[src/rtl/if_fetch_stage_pkg.sv]
// Shared fetch-stage definitions.
//   - Fetch FSM state encoding (REQ / HOLD / DRAIN).
//   - Instruction width, PC increment and the NOP encoding.
package if_fetch_stage_pkg;

  localparam int unsigned INST_W = 32;

  localparam logic [1:0] ST_REQ   = 2'd0;  // buffer empty, request outstanding
  localparam logic [1:0] ST_HOLD  = 2'd1;  // buffer full, waiting for ID
  localparam logic [1:0] ST_DRAIN = 2'd2;  // stale request outstanding

  localparam logic [INST_W-1:0] PC_INC = 32'd4;
  localparam logic [INST_W-1:0] NOP    = 32'h0000_0000;

  // Word-align an address by clearing its two low bits.
  function automatic logic [INST_W-1:0] align_word(input logic [INST_W-1:0] a);
    return {a[INST_W-1:2], 2'b00};
  endfunction

endpackage

[src/rtl/if_fetch_stage.sv]
// Instruction-fetch stage feeding the IF/ID pipeline register.
//   Owns the PC, runs a req/ack handshake with a variable-latency
//   instruction memory and buffers one instruction plus its PC+4 until ID
//   consumes it. A redirect reloads the PC and discards any in-flight fetch.
// Ports:
//   clk, rst          clock, synchronous active-high reset
//   stall             IF/ID hold from the hazard unit
//   redirect          one-cycle branch/jump taken pulse
//   redirect_pc       redirect target (low two bits ignored)
//   imem_req          fetch request to instruction memory
//   imem_addr         fetch address
//   imem_ack          memory response valid (may be same cycle as request)
//   imem_rdata        instruction data, valid with imem_ack
//   inst_out          buffered instruction
//   pc4_out           buffered instruction address + 4
//   out_valid         buffer holds an instruction
module if_fetch_stage
  import if_fetch_stage_pkg::*;
#(
  parameter logic [31:0] RESET_PC = 32'h0000_0000
) (
  input  logic        clk,
  input  logic        rst,
  input  logic        stall,
  input  logic        redirect,
  input  logic [31:0] redirect_pc,
  output logic        imem_req,
  output logic [31:0] imem_addr,
  input  logic        imem_ack,
  input  logic [31:0] imem_rdata,
  output logic [31:0] inst_out,
  output logic [31:0] pc4_out,
  output logic        out_valid
);

  logic [31:0] r_pc;
  logic [31:0] r_fetch_addr;
  logic [1:0]  r_state;
  logic [31:0] r_inst;
  logic [31:0] r_pc4;
  logic        r_valid;

  logic        w_req;
  logic [31:0] w_addr;
  logic [31:0] w_pc_next;

  // Request/address decode. In HOLD the request follows stall
  // combinationally so a zero-latency memory can refill every cycle.
  always_comb begin
    w_req  = 1'b0;
    w_addr = r_pc;
    case (r_state)
      ST_REQ:   w_req = 1'b1;
      ST_HOLD:  w_req = ~stall;
      ST_DRAIN: begin
        w_req  = 1'b1;
        w_addr = r_fetch_addr;
      end
      default:  w_req = 1'b0;
    endcase
    if (rst) w_req = 1'b0;
  end

  assign w_pc_next = r_pc + PC_INC;

  always_ff @(posedge clk) begin
    if (rst) begin
      r_pc         <= RESET_PC;
      r_fetch_addr <= RESET_PC;
      r_state      <= ST_REQ;
      r_valid      <= 1'b0;
      r_inst       <= NOP;
      r_pc4        <= '0;
    end else if (redirect) begin
      // Redirect wins: drop the buffer (even under stall) and decide what
      // to do with the in-flight request, if any.
      r_pc    <= align_word(redirect_pc);
      r_valid <= 1'b0;
      if (r_state == ST_DRAIN) begin
        // Stale request still outstanding; once it acks there is nothing
        // left to drain.
        if (imem_ack) r_state <= ST_REQ;
      end else if (w_req && imem_ack) begin
        r_state <= ST_REQ;
      end else if (w_req) begin
        r_fetch_addr <= w_addr;
        r_state      <= ST_DRAIN;
      end else begin
        r_state <= ST_REQ;
      end
    end else begin
      case (r_state)
        ST_REQ: begin
          if (imem_ack) begin
            r_inst  <= imem_rdata;
            r_pc4   <= w_pc_next;
            r_valid <= 1'b1;
            r_pc    <= w_pc_next;
            r_state <= ST_HOLD;
          end
        end
        ST_HOLD: begin
          if (!stall) begin
            if (imem_ack) begin
              // Consume and refill on the same edge.
              r_inst <= imem_rdata;
              r_pc4  <= w_pc_next;
              r_pc   <= w_pc_next;
            end else begin
              // Request already issued at r_pc; REQ keeps it alive.
              r_valid      <= 1'b0;
              r_fetch_addr <= r_pc;
              r_state      <= ST_REQ;
            end
          end
        end
        ST_DRAIN: begin
          if (imem_ack) r_state <= ST_REQ;
        end
        default: begin
          r_state <= ST_REQ;
          r_valid <= 1'b0;
        end
      endcase
    end
  end

  assign imem_req  = w_req;
  assign imem_addr = w_addr;
  assign inst_out  = r_inst;
  assign pc4_out   = r_pc4;
  assign out_valid = r_valid;

endmodule

[config.mk]
export PLATFORM = ihp-sg13g2
export DESIGN_NAME = if_fetch_stage
export DESIGN_NICKNAME = d
export VERILOG_FILES = /design/src/rtl/if_fetch_stage_pkg.sv /design/src/rtl/if_fetch_stage.sv
export SDC_FILE = /design/constraint.sdc
export NUM_CORES = 1
export LEC_CHECK = 0
export ABC_AREA = 1
export BUFFER_PORTS_ARGS = -buffer_cell sg13g2_buf_4
export CORE_AREA = 18 18 180 183
export DETAILED_ROUTE_END_ITERATION = 16
export DIE_AREA = 0 0 198 201
export PLACE_DENSITY_LB_ADDON = 0.05
export SYNTH_ARGS = -nofsm -noshare
export SYNTH_HDL_FRONTEND = slang
export SYNTH_SLANG_ARGS = --single-unit
[constraint.sdc]
create_clock -name clk -period 3.5 [get_ports clk]
set_clock_uncertainty 0.2 [all_clocks]
set_input_delay 0.35 -clock clk [delete_from_list [all_inputs] [get_ports clk]]
set_output_delay 0.35 -clock clk [all_outputs]
set_load 0.05 [all_outputs]
**Word level (Yosys, flattened, before mapping)**

Index checks and enable logic that the tools add are counted.

- $add $sub $neg: 1
- Multiplexer cells: 33
- Reductions and logical operators: 13
- Bitwise operators: 3
- Eq/ne operators: 13

Operator list:

| operator | count |
|---|---|
| two-way mux 32 bit | 15 |
| one-hot mux 32 bit (2 select lines) | 3 |
| adder 32 x 3 -> 32 bit, second input constant | 1 |
| two-way mux 2 bit | 8 |
| != test 2 bit, second input constant | 6 |
| != test 3 bit, second input constant | 3 |
| one-hot mux 2 bit (3 select lines) | 1 |
| AND reduction 3 bit | 2 |
| AND reduction 6 bit | 1 |
| two-way mux 1 bit | 4 |
| != test 2 x 1 -> 1 bit, second input constant | 2 |
| AND reduction 2 bit | 2 |
| AND reduction 4 bit | 1 |
| nonzero test 2 bit | 2 |
| OR reduction 2 bit | 2 |
| inverter 1 bit | 3 |
| one-hot mux 1 bit (3 select lines) | 1 |
| nonzero test 3 bit | 1 |
| equality test 2 x 1 -> 1 bit, second input constant | 1 |
| equality test 2 bit, second input constant | 1 |
| zero test 2 bit | 1 |
| one-hot mux 1 bit (2 select lines) | 1 |
| logical AND 1 bit | 1 |

- Input port bits: 69
- Word-level logic and storage cells: 70
- Output and inout port bits: 98
- Flip-flop bits (word level): 131

**Longest topological paths before layout**

Gate-level depths: netlist of the first run.

- Depth in word-level cells: 8
- Depth in mapped cells: 13
- Gate-level depth less buffers: 13

**Least setup slack after synthesis of the first run**

OpenSTA, ideal clock, no wires.

- Path type: input port to flip-flop
- Start: input rst
- End: register r_fetch_addr[10]
- Arrival: 1.717 ns
- Buffers on the path: 3
- Path slack: 1.458 ns
- Stages on the path: 11
- Library setup time: 0.124 ns
- Required time: 3.176 ns
- Cells stage by stage: buf_4 -> inv_1 -> nand2_1 -> a21oi_1 -> and2_1 -> nand3_1 -> a22oi_1 -> buf_1 -> buf_1 -> o21ai_1 -> a21oi_1

- Word-level cells in the longest chain between the ends: 4
- Elaborated cells on any way between the ends: 5
- Classes of those cells: 2 x eq/ne; 1 x mux; 2 x reduce/logical

Ends and longest elaborated chain:

| item | line | RTL |
|---|---|---|
| start: declaration | if_fetch_stage.sv:23 | `input logic rst,` |
| two-way mux 1 bit * | if_fetch_stage.sv:61 | `if (rst) w_req = 1'b0;` |
| net imem_req | if_fetch_stage.sv:27 | `output logic imem_req,` |
| logical AND 1 bit | if_fetch_stage.sv:83 | `end else if (w_req && imem_ack) begin` |
| != test 2 bit (no source line) | -- |  |
| AND reduction 6 bit (no source line) * | -- |  |
| end signal: assignment | if_fetch_stage.sv:86 | `r_fetch_addr <= w_addr;` |
| end signal: assignment | if_fetch_stage.sv:112 | `r_fetch_addr <= r_pc;` |
| end: declaration | if_fetch_stage.sv:37 | `logic [31:0] r_fetch_addr;` |

Mark *: on every way through the listed nets, which the timed path passes. The rest lies on a longest branch.
A chain may end at the register's enable or synchronous reset.

**Worst setup path in the final report of the first run**

- Start: register r_state[1]
- End: output imem_addr[20]

- Word-level cells in the longest chain between the ends: 2

Ends and longest elaborated chain:

| item | line | RTL |
|---|---|---|
| start: declaration | if_fetch_stage.sv:38 | `logic [1:0] r_state;` |
| start signal: assignment | if_fetch_stage.sv:70 | `r_state <= ST_REQ;` |
| start signal: assignment | if_fetch_stage.sv:82 | `if (imem_ack) r_state <= ST_REQ;` |
| start signal: assignment | if_fetch_stage.sv:84 | `r_state <= ST_REQ;` |
| equality test 2 bit | if_fetch_stage.sv:52 | `case (r_state)` |
| two-way mux 32 bit | if_fetch_stage.sv:52 |  |
| end: declaration | if_fetch_stage.sv:28 | `output logic [31:0] imem_addr,` |

No other way between the ends.

==> qor.txt, run 1 <==
Status -> complete, but fails checks
Failing checks -> max-fanout violations
Setup Crit Path Kind -> flop to output port
Yosys top cell area share -> 0.572
Post-detail-place hpwl -> 20.6 mm
Setup TNS -> 0 ns
R2R setup slack -> 1.09 ns
PwrDens -> 270 nW/µm²
Critical Path Fanout Max -> 8
Mapped Area -> 10900 µm²
Die Span X -> 198 µm
Ports -> 167
RSZ-0062 raised after global routing -> no
Nets -> 1149
Largest net degree at the start of global routing -> 17
Vias in the first global route -> 6107
Fin crit period -> 2.42 ns
Max-fanout violation count -> 1
Share of cells above drive strength 1 -> 0.204
Final setup viols -> 0
Yosys warning count -> 1
Tap Cells -> 0
Synth cell types -> 23
Slew margin rel. -> 0.805
CP required -> 2.95 ns
Area contributors post-synth -> dfrbpq_1 (57%), a21oi_1 (11%), o21ai_1 (8.0%), nand2_1 (6.9%), inv_1 (4.3%)
Via count -> 5760
First-pass GRT wire length -> 41.1 mm
Syn avg cell area -> 15.7 µm²
Reg2reg end -> pc4_out[30]
Pre-Repair DR Iteration Count -> 4
Setup crit start -> r_state[1]
Maximum VDD drop -> 3930 µV
Critical path data arrival time -> 1.87 ns
Top FF cell, synth -> dfrbpq_1
FF-to-FF path depth -> 12
Pleak -> 748 nW
Post-synth top cells -> a21oi_1 (133), dfrbpq_1 (127), nand2_1 (104), o21ai_1 (96), inv_1 (85)
CTS buffer count -> 49
Clock Tree Root -> buf_8
Slew Viols, Final -> 0
Flop and latch count out of synthesis -> 127
Final hold violation count -> 0
Gr ovfl total -> 0
Tcrit/Tclk final -> 0.690
MaxCap Viol Count -> 0
Diodes inserted -> 0
Vias per cell -> 5.34
Die Span Y -> 201 µm
Drt wl/cell -> 24.5 µm
Worst setup margin -> 1.08 ns
Antenna Nets Post-Route -> 0
Mapped Cells -> 694
Part of the Yosys area used for sequential elements -> 0.572
Initial antenna violation count -> 0
Worst-Margin Slew -> 0.489 ns
Die area -> 39800 µm²
Metal3 Wirelength -> 12.3 mm
CP Launch Type -> flop
Worst-case clock buffer depth -> 3
Most frequent cell after synthesis -> a21oi_1
R2r startpoint -> r_pc[5]
TritonCTS Sinks -> 127
Post-route DRC violation count -> 0
# port buffers -> 162
Gpl congestion -> 0.528
Max layer used -> Metal5
CP endpoint -> imem_addr[20]
Placement Setup Slack -> 1.14 ns
WL Metal4 -> 356 µm
Clk slew on worst S/H paths -> 0.02 ns
Layout area overhead -> 49.5%
CTS tree -> done
Worst hold-check path type -> primary input to flop
Drt initial violations -> 255
Core box area -> 26300 µm²
H-tree depth -> 5
Crit path capture type -> output port
Rows -> 43
Initial Utilization -> 0.414
DRT Metal2 WL -> 13.8 mm
All-Layer GR Usage -> 0.0901
Area leader, netlist -> dfrbpq_1
Cts repair resizes -> 0
Fmax -> 0.414 GHz
Later-pin clock latency in the skew report -> 0.37 ns
Final wirelength -> 26.4 mm
[cell usage in the layout (no fill, tap or decap), drive strengths merged]
| cell type | count |
|---|---|
| a21oi | 134 |
| a22oi | 31 |
| and2 | 1 |
| buf | 275 |
| dfrbpq | 127 |
| dlygate4sd3 | 32 |
| inv | 87 |
| nand2 | 106 |
| nand2b | 3 |
| nand3 | 25 |
| nand3b | 1 |
| nand4 | 4 |
| nor2 | 15 |
| nor3 | 13 |
| o21ai | 96 |
| tiehi | 127 |
| tielo | 2 |
[routing by layer]
metal   track usage  up-vias
Metal1            -     3093
Metal2        0.223     2603
Metal3        0.147       62
Metal4            0        2
Metal5            0        -
[flip-flops by register name, summed over array words and instances (netlist names)]
| signal | count |
|---|---|
| inst_out | 32 |
| out_valid | 1 |
| pc4_out | 30 |
| r_fetch_addr | 32 |
| r_pc | 30 |
| r_state | 2 |
[layout make-up]
cell class / instances / area [µm²]
Tie cell: 129 / 936
Timing Repair Buffer: 258 / 3340
Clock buffer: 49 / 1500
Clock inverter: 1 / 5.44
Sequential cell: 127 / 6220
Fill cell: 1377 / 10000
Multi-Input combinational cell: 429 / 3780
Inverter: 86 / 470
[where the power goes]
group	internal, W	total (W)	switching [W]
clock	0.00135	0.00190	0.000545
combinational	0.000153	0.000398	0.000245
sequential	0.00206	0.00209	0.0000301
total	0.00357	0.00439	0.000820
[worst max-delay path, stage by stage, from the launching register on]
cell	delay, ns
dfrbpq_1	0.21
inv_1	0.06
nor2_1	0.20
buf_1	0.19
buf_1	0.16
buf_1	0.18
buf_1	0.19
nand2_1	0.08
o21ai_1	0.07
buf_4	0.17
[through the flow]
stage	cells	hold slack (ns)	power [W]	util	cell area [µm²]
6_report	1079	0.0224	0.00439	0.618	16300
2_1_floorplan	821	0.0586	0.00231	-	11800
5_1_grt	1079	0.00766	0.00452	0.618	16300
4_1_cts	1079	0.00197	0.00440	0.618	16300
3_5_place_dp	997	0.0764	0.00248	0.541	14200
3_3_place_gp	997	0.0747	0.00247	0.541	14200
[cell families (layout without fill, tap and decap cells)]
group	count (synthesis)	count (layout)	synth area share
compound gates	261	261	0.223
buf+inv	136	394	0.0789
other cells	2	129	0.00133
simple gates	168	168	0.125
flops	127	127	0.572
[worst min-delay path by stage]
stage	from	end	slack [ns]	cells past startpoint
6_report	redirect_pc[8]	r_pc[8]	0.02	3
5_1_grt	redirect_pc[11]	r_pc[11]	0.008	3
4_1_cts	redirect_pc[8]	r_pc[8]	0.002	3
3_5_place_dp	r_fetch_addr[0]	r_fetch_addr[0]	0.08	2
3_3_place_gp	r_fetch_addr[1]	r_fetch_addr[1]	0.07	2
2_1_floorplan	r_fetch_addr[0]	r_fetch_addr[0]	0.06	2
[what timing repair did]
action                                 CTS  global route
setup buffers                            0             0
hold buffers                            32             0
endpoints found under the hold margin   32             0
(Power assumes the default switching activity.)
==> run 2, diff against run 1 <==
- clock period: 3.5 -> 2.4 ns (I/O delays scaled with it)
==> run 2 against run 1 <==
Compared with the run above: clock power is 45% higher; largest power group unchanged; the run still ends with max-fanout violations unresolved; largest cell class unchanged; critical path type is now flop to flop; global-route usage stayed put; worst setup slack worse by 0.87 ns; sequential power is 46% higher; die area stayed put; via count is 2.9% higher.
==> qor.txt, run 2 (same netlist as run 1, synthesis figures left out) <==
Setup TNS -> 0 ns
CTS tree -> done
Clk pwr share -> 0.429
Fmax -> 0.459 GHz
Gpl congestion -> 0.532
Clock Tree Root -> buf_8
Crit path capture type -> flop
Drt wl/cell -> 23.8 µm
Final setup viols -> 0
Post-route DRC violation count -> 0
TritonCTS Sinks -> 127
Ports -> 167
# port buffers -> 162
Rows -> 43
Switch share -> 0.185
Slew margin rel. -> 0.832
Final wirelength -> 26.7 mm
Largest net degree at the start of global routing -> 17
Commonest non-fill, non-tap cell in the layout -> buf_4
Nets -> 1193
Worst Hold Launch -> r_fetch_addr[0]
Pleak -> 724 nW
CP Launch Type -> flop
RSZ-0062 raised after global routing -> no
Worst-case clock buffer depth -> 3
PwrDens -> 379 nW/µm²
Comb power frac -> 0.097
First-pass GRT wire length -> 41.3 mm
Status -> complete, but fails checks
DP Area -> 14300 µm²
Die Span Y -> 201 µm
Setup crit start -> r_pc[2]
Die Span X -> 198 µm
Int Pwr -> 0.00524 W
MaxCap Viol Count -> 0
Antenna Nets Post-Route -> 0
Final Instance Area -> 17000 µm²
Core box area -> 26300 µm²
Diodes inserted -> 0
Initial Utilization -> 0.414
Share of cells above drive strength 1 -> 0.203
Worst hold-check path type -> flop to flop
Util after Layout -> 0.645
Initial antenna violation count -> 0
Critical Path Fanout Max -> 4
Register share of total power -> 0.474
Layout area overhead -> 55.9%
Failing checks -> max-fanout violations
CP required -> 2.44 ns
Max-fanout violation count -> 1
Fin crit period -> 2.18 ns
Gr ovfl total -> 0
Switch Pwr -> 0.00119 W
Critical path data arrival time -> 2.22 ns
Die area -> 39800 µm²
Worst-Margin Slew -> 0.422 ns
Via count -> 5929
H-tree depth -> 5
All-Layer GR Usage -> 0.0901
Slew Viols, Final -> 0
Setup Crit Path Kind -> flop to flop
Vias in the first global route -> 6158
Tcrit/Tclk final -> 0.909
Tap Cells -> 0
R2r startpoint -> r_pc[2]
Vias per cell -> 5.28
Pre-Repair DR Iteration Count -> 5
Most frequent cells in the layout -> buf_4 (165), a21oi_1 (133), dfrbpq_1 (127), tiehi (127), nand2_1 (104)
Clk slew on worst S/H paths -> 0.02 ns
Later-pin clock latency in the skew report -> 0.37 ns
Final hold violation count -> 0
Maximum VDD drop -> 23000 µV
Drt initial violations -> 287
Post-detail-place hpwl -> 20.3 mm
CTS buffer count -> 49
## run 2: cell types whose count changed in the layout (fill, tap and decap cells not counted)
cell,previous run,this run
buf_2,0,4
nor2_2,1,2
dlygate4sd3_1,32,70
buf_1,64,63
nor2_1,14,13
buf_4,162,165
## run 2: per-layer routing
metal | global-route usage | wire [µm]
Metal5 | 0 | 0
Metal4 | 0.000567 | 533
Metal2 | 0.226 | 14000
Metal3 | 0.144 | 12200
## run 2: critical path: stages, from the launching register on
cell      delay [ns]
dfrbpq_1        0.22
nand2_2         0.09
nor3_2          0.09
nand4_1         0.19
nor3_2          0.19
nand4_1         0.20
nor3_1          0.29
nand4_1         0.27
nor3_1          0.14
nor2_1          0.07
nand2_2         0.05
a21oi_1         0.05
## run 2: power groups by stage
stage          logic [W]  clock network [W]  registers [W]
6_report        0.000623            0.00276        0.00305
5_1_grt         0.000675            0.00290        0.00305
4_1_cts         0.000624            0.00278        0.00305
3_5_place_dp    0.000547                  0        0.00307
3_3_place_gp    0.000540                  0        0.00306
2_1_floorplan   0.000238                  0        0.00314
## run 2: stage by stage
stage | hold slack, ns | power [W] | std cells | worst slack [ns]
2_1_floorplan | 0.0586 | 0.00337 | 821 | 0.468
5_1_grt | 0.0960 | 0.00662 | 1123 | 0.0372
4_1_cts | 0.0787 | 0.00645 | 1122 | 0.131
6_report | 0.0782 | 0.00643 | 1123 | 0.219
3_3_place_gp | 0.0697 | 0.00360 | 1002 | 0.309
3_5_place_dp | 0.0699 | 0.00361 | 1002 | 0.224
## run 2: cell type report
type / count / area, µm²
Clock inverter: 1 / 5.44
Sequential cell: 127 / 6220
Multi-Input combinational cell: 429 / 3790
Fill cell: 1320 / 9340
Clock buffer: 49 / 1500
Timing Repair Buffer: 302 / 4030
Tie cell: 129 / 936
Inverter: 86 / 470
## run 2: repair_timing
item / in CTS / in global routing
setup endpoints to repair: 0 / 2
hold buffers: 70 / 0
setup buffers: 0 / 1
hold endpoints to repair: 69 / 0
gates resized for setup: 0 / 1
## run 2: path summary, 6_finish.rpt
check                     to  slack (ns)  cells after the start
max              pc4_out[30]        0.22                     11
min          r_fetch_addr[0]        0.08                      2
max reg2reg      pc4_out[30]        0.22                     11
min reg2reg  r_fetch_addr[0]        0.08                      2
==> run 3, diff against run 2 <==
- SETUP_SLACK_MARGIN: not set -> 0.4
==> run 3 against run 2 <==
Compared with the run above: the run still ends with max-fanout violations unresolved; utilization up 1.1 points; final area is 1.7% higher; total power up 0.19%; routed wire length increased by 1.4%; worst setup slack better by 0.21 ns; register-to-register slack improved by 0.21 ns; hold slack about the same; maximum frequency is 11% higher; clock power is essentially flat; global-route usage about the same; final cell count up 2.2%; combinational power is 1% higher; critical path type unchanged; largest power group unchanged.
==> qor.txt, run 3 (same netlist as run 1, synthesis figures left out) <==
Drt initial violations -> 278
Nets -> 1218
Initial Utilization -> 0.414
Diodes inserted -> 0
Max-fanout violation count -> 1
CP Launch Type -> flop
Worst-case clock buffer depth -> 3
Pre-Repair DR Iteration Count -> 5
Critical Path Fanout Max -> 4
R2R setup slack -> 0.43 ns
Status -> complete, but fails checks
Most frequent cells in the layout -> buf_4 (166), a21oi_1 (128), tiehi (127), dfrbpq_1 (123), nand2_1 (101)
Largest net degree at the start of global routing -> 17
Tcrit/Tclk final -> 0.821
Fmax -> 0.507 GHz
Failing checks -> max-fanout violations
Pleak -> 710 nW
Final hold violation count -> 0
Vias in the first global route -> 6223
Die area -> 39800 µm²
DP Area -> 14300 µm²
Ports -> 167
Metal3 usage -> 0.144
Post-route DRC violation count -> 0
Worst-Margin Slew -> 0.441 ns
PwrDens -> 373 nW/µm²
CTS tree -> done
H-tree depth -> 5
Core box area -> 26300 µm²
Slew margin rel. -> 0.824
Maximum VDD drop -> 22900 µV
Die Span Y -> 201 µm
CP required -> 2.44 ns
Vias per cell -> 5.26
Layout area overhead -> 58.6%
Hold slack -> 0.0784 ns
Clock Tree Root -> buf_8
Post-detail-place hpwl -> 20.3 mm
CTS buffer count -> 49
First-pass GRT wire length -> 41.6 mm
Critical path data arrival time -> 2.01 ns
Metal4 GRT Util -> 0.000567
# port buffers -> 162
Via count -> 6042
Antenna Nets Post-Route -> 0
Worst hold-check path type -> flop to flop
Initial antenna violation count -> 0
RSZ-0062 raised after global routing -> yes
TritonCTS Sinks -> 127
Rows -> 43
Setup TNS -> 0 ns
Tap Cells -> 0
All-Layer GR Usage -> 0.0906
Clk slew on worst S/H paths -> 0.02 ns
Setup Crit Path Kind -> flop to flop
Commonest non-fill, non-tap cell in the layout -> buf_4
MaxCap Viol Count -> 0
Crit path capture type -> flop
Share of cells above drive strength 1 -> 0.225
Drt wl/cell -> 23.6 µm
Busiest layer in global routing -> Metal2
Total power -> 0.00644 W
Slew Viols, Final -> 0
Final wirelength -> 27.1 mm
Later-pin clock latency in the skew report -> 0.37 ns
Final setup viols -> 0
Metal2 Track Usage GR -> 0.227
Final Instance Area -> 17200 µm²
Die Span X -> 198 µm
Gr ovfl total -> 0
Fin crit period -> 1.97 ns
Gpl congestion -> 0.532
[run 3: cell count changes in the layout (fill, tap and decap cells not counted), sizes merged]
cell / previous run / this run
buf: 281 / 306
[run 3: per-stage QoR]
stage | util | std cells | setup slack (ns)
floorplan | - | 821 | 0.468
global placement | 0.543 | 1002 | 0.309
detailed placement | 0.543 | 1002 | 0.224
CTS | 0.650 | 1137 | 0.321
global route | 0.656 | 1148 | 0.285
finish | 0.656 | 1148 | 0.429
[run 3: layout make-up]
class / count / area (µm²)
Multi-Input combinational cell: 429 / 3830
Tie cell: 129 / 936
Fill cell: 1307 / 9040
Sequential cell: 127 / 6230
Clock buffer: 49 / 1500
Clock inverter: 1 / 5.44
Timing Repair Buffer: 327 / 4260
Inverter: 86 / 481
[run 3: power breakdown]
part	switching (W)	total [W]	internal, W
clock	0.000786	0.00276	0.00197
combinational	0.000367	0.000632	0.000265
sequential	0.0000438	0.00305	0.00300
total	0.00120	0.00644	0.00524
[run 3: path summary, 6_finish.rpt]
kind / start / endpoint / depth (start not counted)
worst min-delay path: r_fetch_addr[0] / r_fetch_addr[0] / 2
worst max-delay path: r_pc[2] / r_pc[30] / 14
worst min register to register: r_fetch_addr[0] / r_fetch_addr[0] / 2
worst max register to register: r_pc[2] / r_pc[30] / 14
[run 3: layer usage]
layer / routed length [µm] / share of wire / up-vias
Metal1: - / - / 3213
Metal5: 16 / 0.00059 / -
Metal2: 14100 / 0.52 / 2710
Metal3: 12300 / 0.45 / 117
Metal4: 610 / 0.023 / 2
[run 3: worst max-delay path, stage by stage (launching register included)]
cell and delay (ns):
dfrbpq_2 0.18, nand2_2 0.06, nor3_2 0.08, nand4_1 0.10, buf_2 0.11, nor3_2 0.13
buf_1 0.11, nand4_1 0.10, buf_2 0.12, nor3_2 0.13, nand4_1 0.22, nor3_1 0.13
nor2_1 0.07, nand2_2 0.05, a21oi_2 0.05
[run 3: what timing repair did]
action                                 in CTS  in global routing
gates resized for setup                     8                 23
endpoints found under the hold margin      69                  0
hold buffers                               70                  0
pin swaps                                  12                 15
setup buffers                              15                 11
setup endpoints to repair                  33                 63
